[src/rtl/sc_fe_pkg.sv]
// Shared definitions for the switched-capacitor front-end phase sequencer.
package sc_fe_pkg;

  typedef enum logic [2:0] {
    ST_IDLE = 3'd0,
    ST_RST  = 3'd1,
    ST_GAP1 = 3'd2,
    ST_INT  = 3'd3,
    ST_GAP2 = 3'd4,
    ST_SAMP = 3'd5,
    ST_NEXT = 3'd6
  } state_e;

  // Analog switch bundle per channel; bit i drives switch s(i+1).
  localparam int unsigned NUM_SW = 6;
  localparam logic [NUM_SW-1:0] SW_MAP_A = 6'b100100;  // s3, s6 (reset)
  localparam logic [NUM_SW-1:0] SW_MAP_B = 6'b011010;  // s2, s4, s5 (integrate)

endpackage

[src/rtl/sc_phase_sequencer_if.sv]
// ADC conversion handshake between the phase sequencer (master) and the converter (slave).
interface sc_phase_sequencer_if #(
  parameter int unsigned NUM_CH = 4
);
  localparam int unsigned IDX_W = (NUM_CH > 1) ? $clog2(NUM_CH) : 1;

  logic [IDX_W-1:0] ch_idx;
  logic             sample_req;
  logic             sample_ack;

  modport master (output ch_idx, output sample_req, input sample_ack);
  modport slave  (input ch_idx, input sample_req, output sample_ack);
endinterface

[src/rtl/sc_next_ch.sv]
// Finds the next enabled channel strictly above cur, wrapping to the lowest enabled one.
module sc_next_ch #(
  parameter  int unsigned NUM_CH = 4,
  localparam int unsigned IDX_W  = (NUM_CH > 1) ? $clog2(NUM_CH) : 1
) (
  input  logic [NUM_CH-1:0] mask,
  input  logic [IDX_W-1:0]  cur,
  output logic [IDX_W-1:0]  nxt,
  output logic              wrap,
  output logic              any
);

  logic [IDX_W-1:0] lo_idx;
  logic [IDX_W-1:0] hi_idx;
  logic             hi_found;

  // Descending scan: the last hit is the lowest index that qualifies.
  always_comb begin
    lo_idx   = '0;
    hi_idx   = '0;
    hi_found = 1'b0;
    for (int i = int'(NUM_CH) - 1; i >= 0; i--) begin
      if (mask[i]) begin
        lo_idx = IDX_W'(i);
        if (i > int'(cur)) begin
          hi_idx   = IDX_W'(i);
          hi_found = 1'b1;
        end
      end
    end
  end

  assign nxt  = hi_found ? hi_idx : lo_idx;
  assign wrap = !hi_found;
  assign any  = |mask;

endmodule

[src/rtl/sc_phase_sequencer.sv]
// Round-robin reset/integrate/sample sequencer for the switched-capacitor ECG channels,
// with break-before-make dead time and an ADC req/ack handshake guarded by a timeout.
module sc_phase_sequencer
  import sc_fe_pkg::*;
#(
  parameter int unsigned NUM_CH = 4,
  parameter int unsigned CNT_W  = 8,
  parameter int unsigned ACK_TO = 64
) (
  input  logic              clk,
  input  logic              rst_n,
  input  logic              run,
  input  logic [CNT_W-1:0]  cfg_t_a,
  input  logic [CNT_W-1:0]  cfg_t_b,
  input  logic [CNT_W-1:0]  cfg_t_dead,
  input  logic [NUM_CH-1:0] cfg_ch_en,
  output logic [NUM_CH-1:0] sw_a,
  output logic [NUM_CH-1:0] sw_b,
  output logic [2:0]        state,
  output logic              frame_done,
  output logic              err_timeout,
  output logic              err_cfg,
  sc_phase_sequencer_if.master adc
);

  localparam int unsigned IDX_W = (NUM_CH > 1) ? $clog2(NUM_CH) : 1;
  localparam int unsigned TO_W  = $clog2(ACK_TO + 1);

  state_e            state_q, state_d;
  logic [CNT_W-1:0]  cnt_q, cnt_d;
  logic [TO_W-1:0]   to_q, to_d;
  logic [IDX_W-1:0]  ch_q, ch_d;
  logic [NUM_CH-1:0] mask_q, mask_d;
  logic [CNT_W-1:0]  ta_q, ta_d, tb_q, tb_d, td_q, td_d;
  logic [NUM_CH-1:0] sw_a_q, sw_a_d, sw_b_q, sw_b_d;
  logic              req_q, req_d, done_q, done_d;
  logic              err_to_q, err_to_d, err_cfg_q, err_cfg_d;
  logic              latch;

  logic [IDX_W-1:0]  nxt_ch, first_ch;
  logic              wrap, any_new;
  logic              unused_any_cur, unused_wrap_first;

  // Successor of the channel in flight within the frame's latched mask.
  sc_next_ch #(.NUM_CH(NUM_CH)) u_next_cur (
    .mask (mask_q),
    .cur  (ch_q),
    .nxt  (nxt_ch),
    .wrap (wrap),
    .any  (unused_any_cur)
  );

  // Searching above the top index yields the lowest enabled channel of the live mask.
  sc_next_ch #(.NUM_CH(NUM_CH)) u_first_new (
    .mask (cfg_ch_en),
    .cur  (IDX_W'(NUM_CH - 1)),
    .nxt  (first_ch),
    .wrap (unused_wrap_first),
    .any  (any_new)
  );

  // Load value for a duration of max(t,1) cycles.
  function automatic logic [CNT_W-1:0] dm1(input logic [CNT_W-1:0] t);
    return (t == '0) ? '0 : t - CNT_W'(1);
  endfunction

  function automatic logic [NUM_CH-1:0] onehot(input logic [IDX_W-1:0] i);
    return NUM_CH'(1) << i;
  endfunction

  // Next-state and next-output logic; switch/req/done outputs default to off.
  always_comb begin
    state_d   = state_q;
    cnt_d     = cnt_q;
    to_d      = to_q;
    ch_d      = ch_q;
    mask_d    = mask_q;
    ta_d      = ta_q;
    tb_d      = tb_q;
    td_d      = td_q;
    sw_a_d    = '0;
    sw_b_d    = '0;
    req_d     = 1'b0;
    done_d    = 1'b0;
    err_to_d  = err_to_q;
    err_cfg_d = err_cfg_q;
    latch     = 1'b0;

    case (state_q)
      ST_IDLE: begin
        if (run) begin
          if (any_new) begin
            latch    = 1'b1;
            err_to_d = 1'b0;
          end else begin
            err_cfg_d = 1'b1;
          end
        end
      end
      ST_RST: begin
        if (cnt_q == '0) begin
          state_d = ST_GAP1;
          cnt_d   = dm1(td_q);
        end else begin
          cnt_d  = cnt_q - CNT_W'(1);
          sw_a_d = onehot(ch_q);
        end
      end
      ST_GAP1: begin
        if (cnt_q == '0) begin
          state_d = ST_INT;
          cnt_d   = dm1(tb_q);
          sw_b_d  = onehot(ch_q);
        end else begin
          cnt_d = cnt_q - CNT_W'(1);
        end
      end
      ST_INT: begin
        if (cnt_q == '0) begin
          state_d = ST_GAP2;
          cnt_d   = dm1(td_q);
        end else begin
          cnt_d  = cnt_q - CNT_W'(1);
          sw_b_d = onehot(ch_q);
        end
      end
      ST_GAP2: begin
        if (cnt_q == '0) begin
          state_d = ST_SAMP;
          to_d    = '0;
          req_d   = 1'b1;
        end else begin
          cnt_d = cnt_q - CNT_W'(1);
        end
      end
      ST_SAMP: begin
        if (adc.sample_ack) begin
          state_d = ST_NEXT;
          done_d  = wrap;
        end else if (to_q == TO_W'(ACK_TO - 1)) begin
          state_d  = ST_NEXT;
          done_d   = wrap;
          err_to_d = 1'b1;
        end else begin
          to_d  = to_q + TO_W'(1);
          req_d = 1'b1;
        end
      end
      ST_NEXT: begin
        if (!wrap) begin
          state_d = ST_RST;
          ch_d    = nxt_ch;
          cnt_d   = dm1(ta_q);
          sw_a_d  = onehot(nxt_ch);
        end else if (run && any_new) begin
          latch = 1'b1;
        end else begin
          state_d = ST_IDLE;
          ch_d    = nxt_ch;
          if (run) err_cfg_d = 1'b1;
        end
      end
      default: state_d = ST_IDLE;
    endcase

    // Frame start: configuration is captured only here.
    if (latch) begin
      mask_d  = cfg_ch_en;
      ta_d    = cfg_t_a;
      tb_d    = cfg_t_b;
      td_d    = cfg_t_dead;
      ch_d    = first_ch;
      state_d = ST_RST;
      cnt_d   = dm1(cfg_t_a);
      sw_a_d  = onehot(first_ch);
    end
  end

  always_ff @(posedge clk) begin
    if (!rst_n) begin
      state_q   <= ST_IDLE;
      cnt_q     <= '0;
      to_q      <= '0;
      ch_q      <= '0;
      mask_q    <= '0;
      ta_q      <= '0;
      tb_q      <= '0;
      td_q      <= '0;
      sw_a_q    <= '0;
      sw_b_q    <= '0;
      req_q     <= 1'b0;
      done_q    <= 1'b0;
      err_to_q  <= 1'b0;
      err_cfg_q <= 1'b0;
    end else begin
      state_q   <= state_d;
      cnt_q     <= cnt_d;
      to_q      <= to_d;
      ch_q      <= ch_d;
      mask_q    <= mask_d;
      ta_q      <= ta_d;
      tb_q      <= tb_d;
      td_q      <= td_d;
      sw_a_q    <= sw_a_d;
      sw_b_q    <= sw_b_d;
      req_q     <= req_d;
      done_q    <= done_d;
      err_to_q  <= err_to_d;
      err_cfg_q <= err_cfg_d;
    end
  end

  assign state          = state_q;
  assign sw_a           = sw_a_q;
  assign sw_b           = sw_b_q;
  assign frame_done     = done_q;
  assign err_timeout    = err_to_q;
  assign err_cfg        = err_cfg_q;
  assign adc.ch_idx     = ch_q;
  assign adc.sample_req = req_q;

endmodule
[src/flat_wrapper.sv]
// flat-port wrapper written by rule: the top's interface ports become plain ports
module sc_phase_sequencer_flat import sc_fe_pkg::*;
#(
  parameter int unsigned NUM_CH = 4,
  parameter int unsigned CNT_W  = 8,
  parameter int unsigned ACK_TO = 64
)
  (clk, rst_n, run, cfg_t_a, cfg_t_b, cfg_t_dead, cfg_ch_en, sw_a, sw_b, state, frame_done, err_timeout, err_cfg, adc_ch_idx, adc_sample_req, adc_sample_ack);
  sc_phase_sequencer_if #(.NUM_CH(NUM_CH)) adc_i ();
  input  logic clk;
  input  logic rst_n;
  input  logic run;
  input  logic [CNT_W-1:0] cfg_t_a;
  input  logic [CNT_W-1:0] cfg_t_b;
  input  logic [CNT_W-1:0] cfg_t_dead;
  input  logic [NUM_CH-1:0] cfg_ch_en;
  output logic [NUM_CH-1:0] sw_a;
  output logic [NUM_CH-1:0] sw_b;
  output logic [2:0] state;
  output logic frame_done;
  output logic err_timeout;
  output logic err_cfg;
  output wire logic [$bits(adc_i.ch_idx)-1:0] adc_ch_idx;
  output wire logic [$bits(adc_i.sample_req)-1:0] adc_sample_req;
  input wire logic [$bits(adc_i.sample_ack)-1:0] adc_sample_ack;
  assign adc_ch_idx = adc_i.ch_idx;
  assign adc_sample_req = adc_i.sample_req;
  assign adc_i.sample_ack = adc_sample_ack;
  sc_phase_sequencer #(.NUM_CH(NUM_CH), .CNT_W(CNT_W), .ACK_TO(ACK_TO)) u_core (.clk(clk), .rst_n(rst_n), .run(run), .cfg_t_a(cfg_t_a), .cfg_t_b(cfg_t_b), .cfg_t_dead(cfg_t_dead), .cfg_ch_en(cfg_ch_en), .sw_a(sw_a), .sw_b(sw_b), .state(state), .frame_done(frame_done), .err_timeout(err_timeout), .err_cfg(err_cfg), .adc(adc_i));
endmodule
[config.mk]
export PLATFORM = asap7
export DESIGN_NAME = sc_phase_sequencer_flat
export DESIGN_NICKNAME = d
export VERILOG_FILES = /design/src/rtl/sc_fe_pkg.sv /design/src/rtl/sc_phase_sequencer_if.sv /design/src/rtl/sc_next_ch.sv /design/src/rtl/sc_phase_sequencer.sv /design/src/flat_wrapper.sv
export SDC_FILE = /design/constraint.sdc
export NUM_CORES = 1
export LEC_CHECK = 0
export BUFFER_PORTS_ARGS = -buffer_cell BUFx2_ASAP7_75t_R
export CAP_MARGIN = 20
export CELL_PAD_IN_SITES_DETAIL_PLACEMENT = 2
export CELL_PAD_IN_SITES_GLOBAL_PLACEMENT = 2
export CORE_MARGIN = 2
export CORE_UTILIZATION = 35
export CORNER = WC
export DETAILED_ROUTE_END_ITERATION = 10
export PLACE_DENSITY_LB_ADDON = 0.1
export SLEW_MARGIN = 15
export SYNTH_ARGS = -nofsm -noshare
export SYNTH_HDL_FRONTEND = slang
export SYNTH_SLANG_ARGS = --single-unit
[constraint.sdc]
# times in ps, capacitances in fF
create_clock -name clk -period 410 [get_ports clk]
set_input_delay 82 -clock clk [delete_from_list [all_inputs] [get_ports clk]]
set_output_delay 82 -clock clk [all_outputs]
set_load 1 [all_outputs]
# Yosys cells after proc, flatten, opt, wreduce, memory -nomap -nowiden
# Index checks and enable logic that the tools add are counted.
totals:
  register_bits: 60
  latch_bits: 0
  ram_bits: 0
  mem_bits_ro: 0
  inputBits: 32
  output_inout_bits: 17
  elab_cells: 162
  n_memories: 0
classes:
  add_sub_neg: 6
  multipliers: 0
  div: 0
  magnitude_cmp: 3
  eq_ne: 32
  shifts: 3
  muxes: 77
  n_bitwise: 2
  reduce_logical: 24
op_table:
  columns: ["cell", "n"]
  rows:
  - ["$mux W8", 9]
  - ["$logic_not A8 Y1", 5]
  - ["$sub A8 B1 Y8 const B", 5]
  - ["$mux W2", 19]
  - ["$pmux W8 S4", 1]
  - ["$mux W1", 25]
  - ["$mux W3", 8]
  - ["$mux W7", 3]
  - ["$pmux W3 S7", 1]
  - ["$mux W4", 4]
  - ["$pmux W4 S2", 2]
  - ["$ne A2 B1 Y1 const B", 7]
  - ["$ne A2 B2 Y1 const B", 7]
  - ["$pmux W7 S2", 1]
  - ["$reduce_and A7 Y1", 2]
  - ["$ne A3 B1 Y1 const B", 4]
  - ["$ne A3 B2 Y1 const B", 4]
  - ["$shl A1 B2 Y4 const A", 3]
  - ["$eq A3 B3 Y1 const B", 3]
  - ["$pmux W1 S2", 4]
  - ["$reduce_bool A2 Y1", 4]
  - ["$add A7 B1 Y7 const B", 1]
  - ["$eq A7 B6 Y1 const B", 1]
  - ["$eq A3 B2 Y1 const B", 2]
  - ["other kinds (18)", 22]

# Logic depth before layout (Yosys ltp)
logic_depth:
  word_depth: 12
  mapped_depth: 9
  depth_no_buf: 6

# Modules after synthesis
# A second synthesis with hierarchy kept.
hier_totals:
  hier_cells: 492
  area_unflattened_um2: 58.320
modules_own_cells:
  columns: ["mod", "n_inst", "cells_each", "area_each_um2", "seq_area_each_um2"]
  rows:
  - ["sc_phase_sequencer", 1, 454, 55.025, 17.496]
  - ["sc_next_ch", 2, 19, 1.648, 0.000]

# Worst setup path after synthesis
# OpenSTA, ideal clock, no wires.
synth_timing:
  path_kind: "reg2reg"
  from: "register u_core.to_q[3]"
  to: "register u_core.to_q[4]"
  setup_ps: 30.0
  arrival_time_ps: 442.2
  t_required_ps: 380.0
  setup_slack_ps: -62.2
  stages_incl_launch_ff: 8
  path_buffers: 1
  synth_period_minus_slack_ps: 472.2
  cell_sequence: "DFFHQNx1 > OR5x1 > OR3x1 > AO32x1 > BUFx6f > NAND3x2 > OR3x1 > AND4x2"
synth_via:
  elab_chain_len: 4
  elab_cells_between_ends: 7
  cone_classes: "1 x add/sub; 2 x eq/ne; 3 x mux; 1 x reduce/logical"
synth_rtl:
  columns: ["item", "line_no", "rtl"]
  rows:
  - ["start: declaration", "sc_phase_sequencer.sv:31", "logic [TO_W-1:0] to_q, to_d;"]
  - ["start signal: assignment", "sc_phase_sequencer.sv:198", "to_q <= to_d;"]
  - ["$add A7 B1 Y7", "sc_phase_sequencer.sv:145", "to_d = to_q + TO_W'(1);"]
  - ["$mux W7", "sc_phase_sequencer.sv:140", "end else if (to_q == TO_W'(ACK_TO - 1)) begin"]
  - ["$mux W7", "sc_phase_sequencer.sv:137", "if (adc.sample_ack) begin"]
  - ["$pmux W7 S2", "sc_phase_sequencer.sv:89", "case (state_q)"]
# Parallel ways exist; a longest one is shown, timed or not. The select of a mux whose other input is x is not followed.
# A chain may end at the register's enable or synchronous reset.

# Worst setup path in the final report
layout_timing:
  from: "register u_core.state_q[2], in the netlist u_core.state[2]"
  to: "register u_core.ch_q[1], in the netlist u_core.adc.ch_idx[1]"
layout_via:
  elab_chain_len: 4
  elab_cells_between_ends: 7
  cone_classes: "2 x eq/ne; 2 x mux; 3 x reduce/logical"
layout_rtl:
  columns: ["item", "line_no", "rtl"]
  rows:
  - ["start: declaration", "sc_phase_sequencer.sv:29", "state_e state_q, state_d;"]
  - ["start signal: assignment", "sc_phase_sequencer.sv:196", "state_q <= state_d;"]
  - ["$eq A3 B3 Y1 or $logic_not A3 Y1 (tied branches)", "sc_phase_sequencer.sv:89", null]
  - ["$pmux W1 S2", "sc_phase_sequencer.sv:89", null]
  - ["$ne A3 B2 Y1 (no line) or $reduce_bool A2 Y1 (tied branches)", null, null]
  - ["$reduce_and A2 Y1 (no line)", null, null]
  - ["end signal: assignment", "sc_phase_sequencer.sv:199", "ch_q <= ch_d;"]
  - ["end: declaration", "sc_phase_sequencer.sv:32", "logic [IDX_W-1:0] ch_q, ch_d;"]
# Parallel ways exist; a longest one is shown, timed or not.

==> results.md <==
* Sink Count at 60
* Largest buffer count on any clock path at 2
* Cell Area, Synth at between 50 and 60 µm²
* Skew-Pair Late Insertion Delay at around 91 ps
* Fmax achieved at 2.29 GHz
* Max_slew headroom at between 60 and 70%
* Power per cell area at about 8900 nW/µm²
* VDD IR max at 2170 µV
* Hold WC Path Type: in -> reg
* Compound-Gate Fraction of Synth Area at ~28%
* Layout Nets at 660
* Static Leak at slightly below 1000 nW
* YS warnings at 1
* Hold WS at a little under 40 ps
* FILL cells at ~1100
* Ys flop type: DFFHQNx1
* Via/cell ratio at between 6 and 7
* FF+latch count, synth at 60
* Startpoint types: flop
* Commonest cells post-synth: 60 x DFFHQNx1, 45 x BUFx2, 44 x OA211x2
* Time the worst path needs with I/O delays and setup at around 440 ps
* Rows at 47
* WP data arrival at between 500 and 600 ps
* Initial cell density of the core at roughly 36%
* Sequential area share after synthesis at just under 30%
* Top area cells in the synthesized netlist: DFFHQNx1 30%, OA211x2 8.8%, OA21x2 6.3%
* Core Box Area at between 150 and 200 µm²
* CTS buffer count at 9
* Fin. Hold Viols at 0
* Footprint of the multi-input gates at around 36 µm²
* H-tree depth at 3
* Vias in the first global route at slightly below 5000
* Antenna cells at 0
* Setup ws final at -26.5 ps
* Total Power at ~670 µW
* Sequential cell area at 17.5 µm²
* Total number of vias at 4934
* DRT antenna net count at 0
* Max FO, Critical Path at 5
* DR WL/cell at 2.25 µm
* Clk root buf: BUFx4
* Top-area cell type share of the netlist area at 29.8%
* Chip height at around 17 µm
* GRT Util Overall at roughly 7%
* Most instantiated library cell after synthesis: DFFHQNx1
* First DRT Iteration DRCs at between 70 and 80
* Synth-to-Final Area Change at 27.6%
* Simple logic cell fraction of the synthesized area at between 20 and 25%
* Synth area leader: DFFHQNx1
* Synth cell types at 38
* DP HPWL at approximately 1300 µm
* Drt drc at 0
* First-pass GRT wire length at between 2000 and 3000 µm
* Period utilization at 106%
* Crit. End Element: flop
* Result of the run: finished, violations left
* Failing checks: setup timing
* Syn_area_per_cell at 0.121 µm²
* Placer Congestion at ~0.58
* WS Path Type: reg -> reg
* Top-level port count at just under 50
* Adder-cell share of the synthesized area at less than 1%
* Hold Buf Count CTS at 0
* Largest net degree at the start of global routing at 17
* Cells after DPL at between 600 and 700
* Syn Inst Count at 483
* Async SR Flop Fraction at 0%
* Final-report setup violation count at 36
* Fin util at 45.9%
* Critical Path RT at between 400 and 500 ps
* Die Wd at around 17 µm
* Share of cells above drive strength 1 at between 50 and 60%
* PortBufs at 48
* Worst-path clk slew at about 30 ps
* Drt total wl at ~1600 µm
* CTS tree: built
* Measured slew at the worst slew-check pin at approximately 100 ps
* Mapped Nets at 515
* Total grt overflow at 0
* Final worst clock skew at roughly 5.4 ps
* Max-cap violation count at 0
* Cell Count, Final, Fillers Out at slightly above 700
* Die Footprint at approximately 290 µm²
* Xor/xnor share of the synthesized area at under 10%
* Largest family of logic cells by synthesized area: compound AO/OA/AOI/OAI gates
* RSZ-0062 raised after global routing: yes
* Final Slew Violations at 0
* Drt pass-1 iters at 3
==> per-stage QoR <==
| step | cell area (µm²) | setup TNS, ps | setup WS [ps] |
|---|---|---|---|
| floorplan | 60.0 | -452 | -53.8 |
| global placement | 69.3 | -1143 | -43.8 |
| detailed placement | 69.3 | -1492 | -54.6 |
| CTS | 73.9 | -237 | -25.3 |
| global route | 74.8 | -745 | -30.9 |
| finish | 74.8 | -441 | -26.5 |
==> worst paths after layout <==
kind / cells past startpoint / slack (ps) / start / to
worst max register to register: 7 / -26 / u_core.state[2]$_SDFFE_PP0P_ / u_core.adc.ch_idx[1]$_SDFFE_PN0P_
worst max-delay path: 7 / -26 / u_core.state[2]$_SDFFE_PP0P_ / u_core.adc.ch_idx[1]$_SDFFE_PN0P_
worst min-delay path: 2 / 39 / cfg_t_dead[5] / u_core.td_q[5]$_SDFFE_PN0P_
worst min register to register: 1 / 83 / u_core.to_q[6]$_SDFFE_PN0P_ / u_core.to_q[6]$_SDFFE_PN0P_
==> power by group <==
group | internal, mW | switching (mW)
registers | 0.172 | 0.0158
logic | 0.205 | 0.166
clock network | 0.0602 | 0.0483
==> metal layers <==
layer	global-route usage (%)	up-vias	wire, µm
M7	0	-	0
M6	0	2	0
M5	2.26	2	49
M4	1.74	41	91
M3	14.4	184	806
M2	15.5	2735	682
M1	-	1970	-
==> registers in the layout (all words and copies together) (netlist names) <==
register	cells
u_core.cnt_q	8
u_core.ta_q	8
u_core.tb_q	8
u_core.td_q	8
u_core.to_q	7
u_core.mask_q	4
u_core.sw_a	4
u_core.sw_b	4
u_core.state	3
u_core.adc.ch_idx	2
u_core.adc.sample_req	1
u_core.err_cfg	1
u_core.err_timeout	1
u_core.frame_done	1
==> placed cells by master, fill, tap and decap left out, types with 9 or more instances in the layout <==
cell type  instances
AND2x2            14
OA211x2           44
OR2x2             14
BUFx2            160
AO32x1            15
AOI21x1           13
BUFx6f            10
OR3x1             10
XNOR2x2           16
AND4x1             9
BUFx4              9
BUFx3             22
AND3x1            19
NOR2x1            19
OA21x2            36
INVx1             38
DFFHQNx1          60
NAND2x1           33
AO21x1            21
==> area by class of cell <==
| class | instances | share of cell area [%] |
|---|---|---|
| clock buffers | 15 | 2.34 |
| inverters | 43 | 2.61 |
| multi-input cells | 322 | 47.5 |
| flip-flops and latches | 60 | 23.4 |
| well taps | 94 | 3.67 |
| repair buffers | 192 | 20.5 |
==> critical path, cell delays in order (launching register included) <==
cell and delay (ps):
DFFHQNx1 94, BUFx6f 41, NAND2x1 38, AOI221x1 58, BUFx3 46, OA211x2 56
OR3x1 43, OA211x2 53
==> what timing repair did <==
action                                  CTS  global route
gates cloned                              3             0
resized for setup                        28            16
setup buffers                            21             6
pin swaps                                20            21
endpoints found under the setup margin   50            50
==> kinds of logic (layout without fill, tap and decap cells) <==
| family | count (synthesis) | in the layout |
|---|---|---|
| XOR/XNOR | 20 | 20 |
| flip-flops | 60 | 60 |
| adder cells (fa/ha/maj) | 1 | 1 |
| AND/OR/NAND/NOR | 153 | 153 |
| buffers and inverters | 102 | 250 |
| AO/OA/AOI/OAI | 147 | 148 |
(Power assumes the default switching activity.)
